### src/rtl/ddr_arb_pkg.sv
// ddr_arb_pkg: shared widths, op-bit index, tag layout and return FSM states for ddr_req_arbiter
package ddr_arb_pkg;
  localparam int ADDR_W = 26;
  localparam int READ_BIT = 28;
  typedef struct packed {
    logic isDc;
    logic [3:0] dest;
  } tagT;
  typedef enum logic {
    RET_IDLE = 1'b0,
    RET_BEAT = 1'b1
  } retStateT;
endpackage

### src/rtl/arb_tag_fifo.sv
// arb_tag_fifo: FWFT tag FIFO of outstanding reads; push and pop may coincide even when full
module arb_tag_fifo
  import ddr_arb_pkg::*;
#(
  parameter int DEPTH = 32
) (
  input  logic clock,
  input  logic resetB,
  input  logic push,
  input  logic pop,
  input  tagT  din,
  output tagT  dout,
  output logic full,
  output logic empty
);
  localparam int AW = $clog2(DEPTH);
  tagT mem [DEPTH];
  logic [AW-1:0] wrPtr, rdPtr;
  logic [AW:0] count;
  logic doPush, doPop;
  assign doPop = pop & ~empty;
  assign doPush = push & (~full | doPop);
  assign full = count == (AW+1)'(DEPTH);
  assign empty = count == '0;
  assign dout = mem[rdPtr];
  always_ff @(posedge clock or negedge resetB) begin
    if (!resetB) begin
      wrPtr <= '0;
      rdPtr <= '0;
      count <= '0;
    end else begin
      if (doPush) wrPtr <= wrPtr + 1'b1;
      if (doPop) rdPtr <= rdPtr + 1'b1;
      count <= count + {{AW{1'b0}}, doPush} - {{AW{1'b0}}, doPop};
    end
  end
  always_ff @(posedge clock) begin
    if (doPush) mem[wrPtr] <= din;
  end
endmodule

### src/rtl/ddr_req_arbiter.sv
// ddr_req_arbiter: arbitrates ring ops and display reads onto the DDR AF/WB port and routes RB data back.
// Define ARB_STATS_EN to build the grant/stall statistics counters.
module ddr_req_arbiter
  import ddr_arb_pkg::*;
#(
  parameter int DC_MAX_WAIT = 16,
  parameter int TAG_DEPTH = 32
) (
  input  logic              clock,
  input  logic              resetB,
  input  logic              memOpQempty,
  input  logic [3:0]        memOpDest,
  input  logic [31:0]       memOpData,
  output logic              rdMemOp,
  input  logic              writeDataQempty,
  input  logic [127:0]      writeDataIn,
  output logic              rdWriteData,
  input  logic              dcReq,
  input  logic [ADDR_W-1:0] dcAddr,
  output logic              dcAck,
  input  logic              afFull,
  input  logic              wbFull,
  output logic              wrAF,
  output logic [ADDR_W-1:0] afAddress,
  output logic              afRead,
  output logic              wrWB,
  output logic [127:0]      writeData,
  input  logic              rbEmpty,
  input  logic [127:0]      readData,
  output logic              rdRB,
  output logic [31:0]       RDreturn,
  output logic [3:0]        RDdest,
  output logic [127:0]      RDtoDC,
  output logic              wrRDtoDC,
  output logic [15:0]       statRing,
  output logic [15:0]       statDC,
  output logic [15:0]       statStall
);
  localparam int WW = $clog2(DC_MAX_WAIT);
  tagT tagIn, tagOut;
  retStateT state, stateNext;
  logic [WW-1:0] waitCnt;
  logic [1:0] beatCnt;
  logic [127:0] retData;
  logic tagPush, tagPop, tagFull, tagEmpty, tagOk, opRead;
  logic ringRdElig, ringWrElig, ringElig, dcElig, dcForce;
  logic grantDc, grantRing, grantWr, unusedBits;

  assign opRead = memOpData[READ_BIT];
  assign unusedBits = ^{memOpData[31:READ_BIT+1], memOpData[READ_BIT-1:ADDR_W]};
  // a tag freed by this cycle's RB pop is immediately reusable
  assign tagOk = ~tagFull | tagPop;
  assign ringRdElig = ~memOpQempty & opRead & tagOk & ~afFull;
  assign ringWrElig = ~memOpQempty & ~opRead & ~writeDataQempty & ~wbFull & ~afFull;
  assign ringElig = ringRdElig | ringWrElig;
  assign dcElig = dcReq & tagOk & ~afFull;
  assign dcForce = waitCnt == WW'(DC_MAX_WAIT - 1);
  assign grantDc = dcElig & (dcForce | ~ringElig);
  assign grantRing = ringElig & ~grantDc;
  assign grantWr = grantRing & ~opRead;
  assign rdMemOp = grantRing;
  assign rdWriteData = grantWr;
  assign dcAck = grantDc;
  assign tagPush = grantDc | (grantRing & opRead);
  assign tagIn = '{isDc: grantDc, dest: grantDc ? 4'd0 : memOpDest};
  assign rdRB = tagPop;

  arb_tag_fifo #(.DEPTH(TAG_DEPTH)) tagFifo (
    .clock(clock),
    .resetB(resetB),
    .push(tagPush),
    .pop(tagPop),
    .din(tagIn),
    .dout(tagOut),
    .full(tagFull),
    .empty(tagEmpty)
  );

  always_ff @(posedge clock or negedge resetB) begin
    if (!resetB) waitCnt <= '0;
    else if (!dcReq || grantDc) waitCnt <= '0;
    else if (dcElig && !dcForce) waitCnt <= waitCnt + 1'b1;
  end

  always_ff @(posedge clock or negedge resetB) begin
    if (!resetB) begin
      wrAF <= 1'b0;
      wrWB <= 1'b0;
      afAddress <= '0;
      afRead <= 1'b0;
      writeData <= '0;
    end else begin
      wrAF <= grantRing | grantDc;
      wrWB <= grantWr;
      if (grantRing || grantDc) begin
        afAddress <= grantDc ? dcAddr : memOpData[ADDR_W-1:0];
        afRead <= ~grantWr;
      end
      if (grantWr) writeData <= writeDataIn;
    end
  end

  always_comb begin
    tagPop = state == RET_IDLE && !rbEmpty && !tagEmpty;
    stateNext = state == RET_IDLE ? (tagPop && !tagOut.isDc ? RET_BEAT : RET_IDLE)
                                  : (beatCnt == 2'd3 ? RET_IDLE : RET_BEAT);
  end

  always_ff @(posedge clock or negedge resetB) begin
    if (!resetB) state <= RET_IDLE;
    else state <= stateNext;
  end

  // beat 0 leaves straight from the pop; RDdest holds through the burst
  always_ff @(posedge clock or negedge resetB) begin
    if (!resetB) begin
      retData <= '0;
      beatCnt <= '0;
      RDreturn <= '0;
      RDdest <= '0;
      RDtoDC <= '0;
      wrRDtoDC <= 1'b0;
    end else if (tagPop) begin
      retData <= readData;
      beatCnt <= 2'd1;
      RDreturn <= tagOut.isDc ? 32'h0 : readData[31:0];
      RDdest <= tagOut.isDc ? 4'd0 : tagOut.dest;
      wrRDtoDC <= tagOut.isDc;
      if (tagOut.isDc) RDtoDC <= readData;
    end else if (state == RET_BEAT) begin
      RDreturn <= retData[{beatCnt, 5'b0} +: 32];
      beatCnt <= beatCnt + 1'b1;
      wrRDtoDC <= 1'b0;
    end else begin
      RDreturn <= '0;
      RDdest <= '0;
      wrRDtoDC <= 1'b0;
    end
  end

`ifdef ARB_STATS_EN
  logic stall;
  assign stall = (~memOpQempty & opRead & (afFull | ~tagOk))
               | (~memOpQempty & ~opRead & ~writeDataQempty & (afFull | wbFull))
               | (dcReq & (afFull | ~tagOk));
  always_ff @(posedge clock or negedge resetB) begin
    if (!resetB) begin
      statRing <= '0;
      statDC <= '0;
      statStall <= '0;
    end else begin
      statRing <= statRing + {15'b0, grantRing & ~&statRing};
      statDC <= statDC + {15'b0, grantDc & ~&statDC};
      statStall <= statStall + {15'b0, stall & ~&statStall};
    end
  end
`else
  assign statRing = 16'h0;
  assign statDC = 16'h0;
  assign statStall = 16'h0;
`endif
endmodule
### config.mk
export PLATFORM = asap7
export DESIGN_NAME = ddr_req_arbiter
export DESIGN_NICKNAME = d
export VERILOG_FILES = /design/src/rtl/ddr_arb_pkg.sv /design/src/rtl/arb_tag_fifo.sv /design/src/rtl/ddr_req_arbiter.sv
export SDC_FILE = /design/constraint.sdc
export NUM_CORES = 1
export LEC_CHECK = 0
export ABC_AREA = 1
export BUFFER_PORTS_ARGS = -buffer_cell BUFx4_ASAP7_75t_R
export CAP_MARGIN = 15
export CORE_UTILIZATION = 57
export CORNER = BC
export DETAILED_ROUTE_END_ITERATION = 6
export PLACE_DENSITY = 0.92
export RECOVER_POWER = 100
export SYNTH_ARGS = -nofsm -noshare
export SYNTH_HDL_FRONTEND = slang
export SYNTH_SLANG_ARGS = --single-unit
### constraint.sdc
# times in ps, capacitances in fF
create_clock -name clock -period 410 [get_ports clock]
set_input_delay 20.5 -clock clock [delete_from_list [all_inputs] [get_ports clock]]
set_output_delay 20.5 -clock clock [all_outputs]
set_load 1 [all_outputs]
==> results, run 1 <==
- In this run the power spent charging and discharging nets is 5.34 mW.
- The chip height is 30.2 µm.
- The detailed-route DRC error count is 0.
- Global routing finished with a remaining overflow of 0.
- After detailed routing, the number of vias per cell comes to ~8.4.
- The run finished, with violations left.
- The total M4 wirelength after detailed routing is 4960 µm.
- The total routing resource utilization after global routing is 21.9%.
- The setup-violating endpoint count in the final report is 74.
- The remaining max-slew budget at the tightest pin is -52.3%.
- The share of total power dissipated in the clock network is 13.5%.
- After synthesis, the mean cell area works out to 0.136 µm².
- No sink is reached through more buffers than the 3 on the longest clock path.
- The critical path is of the flop to flop type.
- The die is 30.2 µm wide.
- The largest area contributor in the netlist is DFFASRHQNx1_ASAP7_75t_R.
- The number of clock buffers added by TritonCTS is 31.
- The half-perimeter wire length after placement is 8410 µm.
- The clock skew after layout is 11.1 ps.
- The first global-routing pass estimated 24700 µm of wire.
- The floorplan has around 100 rows.
- The largest driver fanout on the critical path is between 100 and 150.
- The number of global-route vias before repair came to 37.9k.
- The final-layout fill cell count is 1807.
- The cell area that synthesis handed to floorplanning was 455 µm².
- The number of storage elements in the synthesis netlist is 633.
- The total vias in the final route is 50.5k.
- The combinational cell fraction of total power is 53.0%.
- The internal portion of the total power is around 7.4 mW.
- Routability-driven placement finished with a final weighted congestion of 0.625.
- The port buffer count is 646.
- In the post-route analysis, the smallest setup slack over all paths is -32.8 ps.
- The number of max-slew violations in the final report is 316.
- The post-CTS clock slew at the launch and capture registers of the worst setup and hold paths is approximately 16 ps.
- The worst setup path is captured at a flop.
- The largest net degree at the start of global routing is 144.
- The area growth from synthesis to final layout is 42.8%.
- The number of hold-slack violations in the final timing report is 0.
- The number of different library cells used by synthesis comes to 37.
- By area the synthesized netlist is led by DFFASRHQNx1_ASAP7_75t_R (39%), DFFHQNx1_ASAP7_75t_R (10%), OAI21x1_ASAP7_75t_R (10%).
- In this run, the number of DRC markers left after iteration 0 of detailed routing was 2461.
- TritonCTS built the clock tree.
- The average wire per cell in the routed design is 3.68 µm.
- The startpoint type of the worst setup path is a flop.
- The portion of synthesized cell area occupied by the leading cell type is 39.4%.
- The number of optimization iterations in the first detailed-route pass is 6.
- Timing would allow up to 2.26 GHz.
- Prior to clock tree synthesis, the placed netlist has a worst setup slack of 40.6 ps.
- The portion of the post-synthesis area used by sequential elements is 49.7%.
- For this run, the leading register cell type out of synthesis is DFFASRHQNx1_ASAP7_75t_R.
- The depth of the CTS H-tree is 1.
- The wire length reported by the detailed router is 22100 µm.
- Net switching is 41.9% of the power.
- The final reports fail on max-capacitance violations, max-slew violations, negative setup slack.
- 0 antenna diodes ended up in the layout.
- The sequential share of power is 33.5%.
- The count of nets left with antenna violations once routing finished came out at 0.
- The time the worst path needs with I/O delays and setup is between 400 and 500 ps.
- The number of I/O pins is 700.
- At the later pin of the worst-skew pair, clock insertion delay measures 84 ps.
- Data arrives at the worst endpoint at 514 ps.
- The cell count after synthesis is 3341.
- The highest ir drop seen on vdd is about 12 mV.
- The overall power is between 10 and 15 mW.
- The number of cells after detailed placement is 4568.
- For this block, wires on M2 add up to 4200 µm.
- Detailed routing placed a total of 10000 µm of wire on M3.
- For the pin with the worst max-slew slack, the measured transition is 487 ps.
- The worst path uses 108% of the clock period.
- The area inside the core boundary is 792 µm².
- The initial standard-cell utilization of the core is between 50% and 60%.
- Clock tree synthesis selected as its root buffer the cell BUFx8_ASAP7_75t_R.
- The number of non-filler instances in the completed layout is 5991.
- The type of the most critical hold path is input port to flop.
- The power per cell area is 19600 mW/mm².
- The final-stage net count is 6033.
- Of the cells placed in the final design, the portion with a size suffix greater than 1 is 39.6%.
- Counting every sink on the clock net gives 633.
- For this run, the number of Yosys warnings is 1.
- The full die area is 915 µm².
- The number of violations of the max-capacitance limit is 2.
- The required arrival time at the worst endpoint is 481 ps.
- The proportion of register bits with asynchronous set or reset after synthesis is 74.7%.
- The analysis attributes to cell leakage a power of between 300 and 400 nW.
## kinds of logic after synthesis
logic type / after synthesis / share of synthesized area [%]
other: 2 / 0.0192
xor gates and xnor gates: 20 / 0.705
buffers and inverters: 831 / 10.0
AOI/OAI and AO/OA: 998 / 22.9
DFF: 633 / 49.7
and+or+nand+nor: 856 / 16.6
adders and majority gates: 1 / 0.0449
## timing repair
item,in CTS,in global routing
hold endpoints to repair,725,159
setup endpoints to repair,0,2
setup buffers,0,3
hold buffers,927,435
## synth_stat cells, types with 40 or more instances
cell                     instances
NAND2x1_ASAP7_75t_R            480
OA21x2_ASAP7_75t_R              40
AND3x1_ASAP7_75t_R             141
AO21x1_ASAP7_75t_R             483
BUFx3_ASAP7_75t_R               46
DFFHQNx1_ASAP7_75t_R           160
AND2x2_ASAP7_75t_R              56
OAI21x1_ASAP7_75t_R            395
DFFASRHQNx1_ASAP7_75t_R        473
BUFx2_ASAP7_75t_R              210
INVx1_ASAP7_75t_R              556
NOR2x1_ASAP7_75t_R             165
## layout by cell type, fill, tap and decap left out, types with 2 or more instances in the layout
cell,synthesis,layout
BUFx2_ASAP7_75t_R,210,1392
BUFx4_ASAP7_75t_R,1,646
INVx1_ASAP7_75t_R,556,558
AO21x1_ASAP7_75t_R,483,483
NAND2x1_ASAP7_75t_R,480,480
DFFASRHQNx1_ASAP7_75t_R,473,473
TIEHIx1_ASAP7_75t_R,1,473
OAI21x1_ASAP7_75t_R,395,395
NOR2x1_ASAP7_75t_R,165,165
DFFHQNx1_ASAP7_75t_R,160,160
AND3x1_ASAP7_75t_R,141,141
AND2x2_ASAP7_75t_R,56,56
TIELOx1_ASAP7_75t_R,1,48
OA21x2_ASAP7_75t_R,40,40
AO221x1_ASAP7_75t_R,34,34
BUFx16f_ASAP7_75t_R,0,28
BUFx3_ASAP7_75t_R,46,27
AOI21x1_ASAP7_75t_R,20,20
BUFx6f_ASAP7_75t_R,6,18
XOR2x2_ASAP7_75t_R,15,15
AOI221x1_ASAP7_75t_R,12,12
INVx4_ASAP7_75t_R,1,7
BUFx8_ASAP7_75t_R,0,7
INVx2_ASAP7_75t_R,8,6
NAND2x2_ASAP7_75t_R,6,6
OAI22x1_ASAP7_75t_R,6,6
XNOR2x2_ASAP7_75t_R,5,5
AOI211x1_ASAP7_75t_R,5,5
INVx3_ASAP7_75t_R,0,4
NOR2x2_ASAP7_75t_R,2,2
NAND3x1_ASAP7_75t_R,2,2
OA211x2_ASAP7_75t_R,2,2
INVx5_ASAP7_75t_R,1,2
CKINVDCx6p67_ASAP7_75t_R,0,2
BUFx12_ASAP7_75t_R,0,2
## layer usage
metal  GRT usage (%)  part of all wire [%]  vias to the layer above
M4              13.5                    22                     2382
M1                 -                     -                    14700
M7            0.0301                  0.55                        -
M3              42.5                    45                     9232
M2              43.1                    19                    23800
M6             0.237                   1.4                       44
M5              9.35                    11                      314
## layout make-up
| class | instances | area (µm²) | share of cell area (%) |
|---|---|---|---|
| repair buffers | 2078 | 172 | 26.5 |
| clock inverters | 14 | 1.75 | 0.269 |
| clock buffers | 43 | 11.2 | 1.72 |
| multi-input cells | 1875 | 183 | 28.2 |
| flip-flops and latches | 633 | 226 | 34.8 |
| well taps | 261 | 7.61 | 1.17 |
| inverters | 566 | 25.0 | 3.84 |
| tie cells | 521 | 22.8 | 3.51 |
## worst max-delay path, stage by stage, from the launching register on
cell and delay, ps:
DFFASRHQNx1_ASAP7_75t_R 61, NAND2x2_ASAP7_75t_R 23, NOR2x1_ASAP7_75t_R 20, AOI21x1_ASAP7_75t_R 34, BUFx3_ASAP7_75t_R 83, NOR2x1_ASAP7_75t_R 38, AO21x1_ASAP7_75t_R 27, BUFx2_ASAP7_75t_R 18
## power by group through the flow
stage                     logic, mW  registers [mW]  clock network, mW
after floorplan                4.04            4.08                  0
after global placement         5.26            4.13                  0
after detailed placement       5.33            4.15                  0
after CTS                      5.88            4.09               1.62
after global routing           6.74            4.26               1.72
final                          6.75            4.26               1.72
## flip-flops by register name, indices dropped and copies added (netlist names)
signal / count
waitCnt: 4
afAddress: 26
RDdest: 4
RDreturn: 32
RDtoDC: 128
state: 1
wrAF: 1
tagFifo.wrPtr: 5
wrRDtoDC: 1
tagFifo.mem: 160
tagFifo.count: 6
tagFifo.rdPtr: 5
writeData: 128
wrWB: 1
retData: 128
afRead: 1
beatCnt: 2
## per-stage QoR
stage | area [µm²] | setup TNS, ps | hold slack [ps] | utilization, %
2_1_floorplan | 477 | 0 | 3.60 | -
3_3_place_gp | 538 | 0 | 27.0 | 68.0
3_5_place_dp | 538 | 0 | 25.7 | 68.0
4_1_cts | 619 | 0 | -39.5 | 78.2
5_1_grt | 649 | -14.5 | -1.77 | 82.1
6_report | 649 | -479 | 0.921 | 82.1
## worst paths after layout
kind / start / slack [ps] / to / depth (start not counted)
worst max register to register: tagFifo.count[0]$_DFF_PN0_ / -33 / retData[116]$_DFFE_PN0P_ / 7
max in group asynchronous: resetB / 139 / RDreturn[7]$_DFF_PN0_ / 8
worst max-delay path: tagFifo.count[0]$_DFF_PN0_ / -33 / retData[116]$_DFFE_PN0P_ / 7
worst min-delay path: memOpDest[2] / 0.9 / tagFifo.mem[8][2]$_DFFE_PP_ / 4
min in group asynchronous: resetB / 43 / writeData[30]$_DFFE_PN0P_ / 6
worst min register to register: tagFifo.mem[20][0]$_DFFE_PP_ / 42 / tagFifo.mem[20][0]$_DFFE_PP_ / 3
(Power assumes the default switching activity.)
==> run 2: changes to the inputs <==
- BUFFER_PORTS_ARGS: -buffer_cell BUFx4_ASAP7_75t_R -> -buffer_cell BUFx2_ASAP7_75t_R
==> results, run 2 (synthesis results as in run 1) <==
- The flow ran to the end, but the final reports show violations.
- The checks that failed: negative hold slack, max-capacitance violations, max-slew violations, negative setup slack.
- The completed layout was analyzed and its total power is 12.5 mW.
- The cell repeated most along the worst path is BUFx24_ASAP7_75t_R.
- The critical path goes through INVx5 -> NOR2x2 -> INVx1 -> AOI21x1 -> BUFx24 -> BUFx24 -> NOR2x1 -> AO21x1 -> BUFx2.
- Summing all placed instances gives a cell area of between 500 and 600 µm².
- The number of global-route vias before repair is 38.4k.
- The utilization after layout is around four fifths.
- The count of antenna-violating nets left after detailed routing is 0.
- Leaving out fill and tap cells, the most frequent cell in the layout is BUFx2_ASAP7_75t_R.
- After detailed routing, the average wire length per cell comes to 3.68 µm.
- The count of buffers added on input and output ports is about 650.
- Measured along the y axis, the die boundary spans 30.2 µm.
- The area taken by multi-input logic gates is 183 µm².
- The initial standard-cell utilization of the core is 57.5%.
- In this run the worst path has a maximum fanout of between 100 and 150.
- The actual slew at the worst max-slew pin is 467 ps.
- Net switching is 43.2% of the power.
- The static leakage is ~320 nW.
- The floorplan step defined a core boundary enclosing 792 µm².
- The proportion of power drawn by the clock network is 14.5%.
- Wire segments on M4 add up to roughly 4800 µm in the final route.
- The setup slack of the worst register-to-register path is -51 ps.
- The number of non-filler instances in the completed layout is around 5.9k.
- The startpoint type of the worst setup path is a flop.
- In this run the power density over the cells is 19900 mW/mm².
- TritonCTS built the clock tree.
- The wire length reported by the detailed router is 21900 µm.
- The clock skew after layout is 10.6 ps.
- The layout cell share with drive strength beyond 1 is between 30 and 40%.
- The number of max-slew violations in the final report is 210.
- Routability-driven placement finished with a final weighted congestion of 0.621.
- In the final routing, the length of wire on M2 measures between 4000 and 5000 µm.
- The worst-case setup slack after placement is 35.4 ps.
- The share of the cycle needed by the critical path after routing is 112%.
- Of the total power, registers draw roughly 34%.
- Max-cap violations in this run came to 1.
- The total routing resource utilization after global routing is 21.3%.
- The per-cell via count in the routed design is roughly 8.5.
- Once placement completed, the tool counted placed cells totaling 4571.
- The full die area is 915 µm².
- The achievable frequency is 2.17 GHz.
- The root buffer cell is BUFx8_ASAP7_75t_R.
- The top cell types in the final layout, fill and taps aside, are BUFx2_ASAP7_75t_R (1974), INVx1_ASAP7_75t_R (555), AO21x1_ASAP7_75t_R (483), NAND2x1_ASAP7_75t_R (483).
- In this run, the number of DRC markers left after iteration 0 of detailed routing was roughly 2.3k.
- The combined buffer and inverter count along the critical path is 5.
- The critical path's top delay family is buffers and inverters.
- The time the worst path needs with I/O delays and setup is 461 ps.
- The startpoint identified for the worst register-to-register timing path is state$_DFF_PN0_.
- The setup-violating endpoint count in the final report is 50.
- The number of rows created at floorplan is 104.
- In this run the most critical hold path is launched from readData[92].
- The final-layout fill cell count is 1865.
- The number of cells on the worst hold path is 5.
- The path depth of the worst reg2reg path is 9.
- For this design, the slowest cell found on the critical path is DFFASRHQNx1_ASAP7_75t_R.
- The number of hold-slack violations in the final timing report was 1.
- The sort of element at the end of the critical path is a flop.
- The worst-case IR drop observed on VDD is between 10 and 15 mV.
- For this run, the slowest stage of the critical path takes 58 ps.
- The terminus of the critical flop-to-flop path is retData[106]$_DFFE_PN0P_.
- The pre-antenna-repair detailed-routing pass consisted of 6 iterations.
- The type of the most critical hold path is input port to flop.
- The repair_antennas step left the layout with diodes totalling 0.
- Hold timing on the final database bottoms out at a slack of -2.19 ps.
- In this run, the combinational gates consume 51.2% of the power.
- The post-CTS clock slew at the launch and capture registers of the worst setup and hold paths is 33 ps.
- The worst hold path terminates at retData[92]$_DFFE_PN0P_.
- The register with the most flip-flops in the layout has 160 of them.
- The global-route wire length before repair is 24200 µm.
- The critical setup path kind is flop to flop.
- The number of I/O pins is 700.
- In this run, CTS created clock tree buffers numbering 34.
- At the end of the flow, the number of nets in the layout was 5975.
- The die extent in x is about 30 µm.
- CTS saw roughly 630 sinks.
- The net switching power is 5.40 mW.
- The detailed-route DRC error count is 0.
- The global-route congestion overflow total is 0.
- The final route contains 50.3k vias.
- The worst pin sits at a relative slew slack of -45.8%.
- The area growth from synthesis to final layout is 38.1%.
- Setup repair after global routing left no endpoint under its margin.
- The required arrival time at the worst endpoint is 467 ps.
- The clock latency at the later pin of the worst-skew pair is 76 ps.
- Data arrives at the worst endpoint at 518 ps.
- The post-layout worst setup margin is -51.2 ps.
- The clock passes through at most 3 buffers.
- CTS built an H-tree with a depth of 2.
- In the final layout, flip-flops and latches occupy 226 µm².
- Entering global routing, the biggest net connects 261 pins.
- The half-perimeter wire length after placement is 8270 µm.
- With fillers left out, the area of the finished cells amounts to 628 µm².
- The internal power component is 7.10 mW.
- In the detailed route, the total length drawn on M3 is 9740 µm.
- Counting flops per register, the top entry is tagFifo.mem.
- The setup TNS after final layout is -1322 ps.
==> run 2: worst reg2reg max path, stage delays in order, from the launching register on <==
cell	delay (ps)
DFFASRHQNx1_ASAP7_75t_R	58
INVx5_ASAP7_75t_R	19
NOR2x2_ASAP7_75t_R	17
INVx1_ASAP7_75t_R	10
AOI21x1_ASAP7_75t_R	16
BUFx24_ASAP7_75t_R	31
BUFx24_ASAP7_75t_R	93
NOR2x1_ASAP7_75t_R	165
AO21x1_ASAP7_75t_R	19
BUFx2_ASAP7_75t_R	16
==> run 2: worst max-delay path by stage <==
stage	cells past startpoint	to	start
after floorplan	13	tagFifo.count[4]$_DFF_PN0_	tagFifo.count[1]$_DFF_PN0_
after global placement	10	tagFifo.mem[10][4]$_DFFE_PP_	tagFifo.count[1]$_DFF_PN0_
after detailed placement	10	tagFifo.mem[11][2]$_DFFE_PP_	tagFifo.count[1]$_DFF_PN0_
after CTS	9	dcAck	tagFifo.count[1]$_DFF_PN0_
after global routing	12	RDreturn[7]$_DFF_PN0_	tagFifo.rdPtr[0]$_DFFE_PN0P_
final	9	retData[106]$_DFFE_PN0P_	state$_DFF_PN0_
==> run 2: timing repair <==
action | CTS | global route
hold buffers | 929 | 369
endpoints found under the setup margin | 0 | 4
endpoints found under the hold margin | 572 | 109
setup buffers | 0 | 2
==> run 2: power groups by stage <==
stage                     logic, mW  clock network, mW  registers [mW]
after floorplan                4.04                  0            4.08
after global placement         4.92                  0            4.14
after detailed placement       5.00                  0            4.16
after global routing           6.37               1.81            4.28
after CTS                      5.54               1.71            4.10
final                          6.39               1.82            4.29
==> run 2: layout make-up <==
cell class	count	share of cell area, %
well taps	261	1.21
clock inverters	18	0.381
multi-input cells	1875	29.1
flip-flops and latches	633	36.0
tie cells	521	3.63
inverters	566	3.98
clock buffers	44	1.90
repair buffers	2017	23.8
==> run 2: layer usage <==
metal  track usage (%)  share of wire [%]  up-vias
M6               0.223                1.6       32
M7               0.193               0.37        -
M2                42.1                 19    23400
M4                12.1                 22     2658
M1                   -                  -    14600
M3                42.2                 45     9256
M5                9.00                 12      368
==> run 3: changes to the inputs <==
- RECOVER_POWER: 100 -> default
==> results, run 3 (synthesis results as in run 1) <==
- The post-CTS clock slew at the launch and capture registers of the worst setup and hold paths is 23 ps.
- STA classifies the critical path endpoint as a flop.
- In this run the standard cell core region covers 792 µm².
- The initial detailed-routing violation count is 2044.
- The clock latency at the later pin of the worst-skew pair is 77 ps.
- The clock skew after layout is approximately 11 ps.
- The count of antenna-violating nets left after detailed routing is 0.
- The library cell used most frequently in the layout, excluding fill and tap cells, is BUFx2_ASAP7_75t_R.
- The startpoint type of the worst setup path is a flop.
- The signal on the critical path passes through INVx5 -> NOR2x2 -> INVx1 -> AOI21x1 -> BUFx24 -> BUFx24 -> NOR2x1 -> AO21x1 -> BUFx2.
- The share of total power dissipated in sequential elements is 34.3%.
- The number of antenna diodes in the final layout is 0.
- Static timing analysis puts the maximum clock frequency at 2.31 GHz.
- Setup violations remaining at the end of the flow were counted as 25.
- The number of max-slew violations in the final report came to a little under 50.
- The final reports fail on max-slew violations, negative setup slack.
- The clock buffer count from CTS is 34.
- The H-tree was split into 2 levels.
- The analysis attributes to net switching a power of 5.41 mW.
- The floorplan step defined a die boundary enclosing around 900 µm².
- The placed standard-cell area is just over 500 µm².
- The static leakage is between 300 and 400 nW.
- In this design, the stage delay of the slowest critical-path cell is approximately 60 ps.
- The post-layout worst setup margin is -23.1 ps.
- The wire length on M2 is 4130 µm.
- Entering global routing, the biggest net connects 261 pins.
- Global routing finished with a remaining overflow of 0.
- The required arrival time at the worst endpoint is 465 ps.
- The library cell contributing the largest single delay on the critical path is DFFASRHQNx1_ASAP7_75t_R.
- Summed over all nets, wire length on M4 after detailed routing comes to 4830 µm.
- The per-cell via count in the routed design is 8.47.
- At the pin with the least slew margin, the transition time is 356 ps.
- Setup repair after global routing left no endpoint under its margin.
- The die is 30.2 µm tall.
- Wire segments on M3 add up to 9770 µm in the final route.
- After routing, the total negative slack on setup checks comes to -358 ps.
- The half-perimeter wire length after placement is 8270 µm.
- The number of hold-slack violations in the final timing report was 0.
- The library cells used most frequently in the layout, excluding fill and tap cells, are BUFx2_ASAP7_75t_R (1943), INVx1_ASAP7_75t_R (552), AO21x1_ASAP7_75t_R (483), NAND2x1_ASAP7_75t_R (479).
- The initial standard-cell utilization of the core is 57.5%.
- tagFifo.mem holds more flip-flops than any other register.
- For this run, design rule violations remaining after detail routing come to 0.
- From synthesis to final layout, the design area changed by 38.4%.
- The run finished, with violations left.
- The combinational cell fraction of total power is 51.2%.
- In the finished design, the share of the clock period the worst path needs comes to 106%.
- The highest ir drop seen on vdd is 11.6 mV.
- For this design the ratio of total power to cell area is 19900 mW/mm².
- The flip-flop count of the largest register after layout is 160.
- In this run the horizontal extent of the chip is 30.2 µm.
- The number of optimization iterations in the first detailed-route pass is 6.
- The tool flagged a number of max-cap violations equal to 0.
- The remaining max-slew budget at the tightest pin is -11.2%.
- The worst setup path is of the flop to flop kind.
- Summed over all layers, the routed wires come to 21900 µm.
- The net count of the finished layout is 5975.
- The total routing resource utilization after global routing is 21.3%.
- The layout cell share with drive strength beyond 1 is about two fifths.
- The largest driver fanout on the critical path is 143.
- The type of the most critical hold path is input port to flop.
- The data arrival time of the worst path is 488 ps.
- The root buffer cell is BUFx8_ASAP7_75t_R.
- 700 I/O pins were placed.
- The number of rows created at floorplan is 104.
- Of the total power, the share spent switching nets is a little over two fifths.
- The cell area after layout is 630 µm².
- The clock network is responsible for 14.5% of the overall power.
- Timing analysis after detailed placement gives a worst setup slack of 35.4 ps.
- The clock drives 633 sinks.
- The internal power component is 7.09 mW.
- The routability congestion estimate from global placement is 0.621.
- In this run the tool buffered the top-level ports with about 650 buffer cells.
- The time the worst path needs with I/O delays and setup is 433 ps.
- The number of global-route vias before repair is ~38k.
- The buffer depth of the longest clock path is 3.
- The global-route wire length before repair is 24200 µm.
- TritonCTS built the clock tree.
- The average wire per cell in the routed design is 3.68 µm.
- The total vias in the final route is 50.3k.
- Cells fill 79.5% of the core in the end.
- The cell repeated most along the worst path is BUFx24_ASAP7_75t_R.
run 3: changes by cell type in the layout (fill, tap and decap cells not counted):
cell,previous run,this run
BUFx2_ASAP7_75t_R,1974,1943
BUFx3_ASAP7_75t_R,29,51
BUFx6f_ASAP7_75t_R,12,19
INVx1_ASAP7_75t_R,555,552
NAND2x1_ASAP7_75t_R,483,479
NAND3x2_ASAP7_75t_R,0,1
BUFx8_ASAP7_75t_R,11,13
INVx2_ASAP7_75t_R,10,13
NAND2x2_ASAP7_75t_R,3,7
NAND3x1_ASAP7_75t_R,2,1
run 3: stage by stage:
stage,instances,hold slack (ps),total power [mW]
2_1_floorplan,3860,3.60,8.12
3_3_place_gp,4571,37.6,9.06
3_5_place_dp,4571,37.9,9.16
4_1_cts,5562,-34.7,11.4
5_1_grt,5935,-0.439,12.5
6_report,5935,1.50,12.5
run 3: final timing paths:
path	slack [ps]	cells after the start	endpoint	from
max in group asynchronous	288	5	retData[105]$_DFFE_PN0P_	resetB
setup reg to reg	-23	9	retData[107]$_DFFE_PN0P_	state$_DFF_PN0_
min in group asynchronous	9	5	writeData[50]$_DFFE_PN0P_	resetB
hold / removal	1	6	writeData[109]$_DFFE_PN0P_	writeDataIn[109]
hold reg to reg	42	3	tagFifo.mem[26][2]$_DFFE_PP_	tagFifo.mem[26][2]$_DFFE_PP_
setup / recovery	-23	9	retData[107]$_DFFE_PN0P_	state$_DFF_PN0_
run 3: cell type report:
type	instances	area, µm²
inverter	566	25.0
multi-input combinational	1875	183
fill	1831	162
tie	521	22.8
clock buffer	44	12.0
timing repair buffer	2017	150
clock inverter	18	2.39
tap	261	7.61
sequential	633	226
run 3: power groups by stage:
stage                     Sequential (mW)  Combinational, mW  Clock [mW]
after floorplan                      4.08               4.04           0
after global placement               4.14               4.92           0
after detailed placement             4.16               5.00           0
after CTS                            4.10               5.54        1.71
after global routing                 4.28               6.39        1.81
final                                4.29               6.40        1.81
run 3: layer usage:
layer	global-route usage [%]	up-vias	part of all wire (%)
M2	42.1	23500	19
M4	12.1	2590	22
M3	42.2	9291	45
M7	0.193	-	0.36
M5	9.00	347	12
M1	-	14600	-
M6	0.223	34	1.7
run 3: critical path, delay by kind of cell (launching register included):
kind,cells,cell delay (ps)
compound gates,2,33
buf+inv,5,123
flops,1,58
simple gates,2,41
run 3: repair_timing:
action | in CTS | in global routing
endpoints found under the hold margin | 572 | 109
setup buffers | 0 | 2
setup endpoints to repair | 0 | 4
hold buffers | 929 | 369
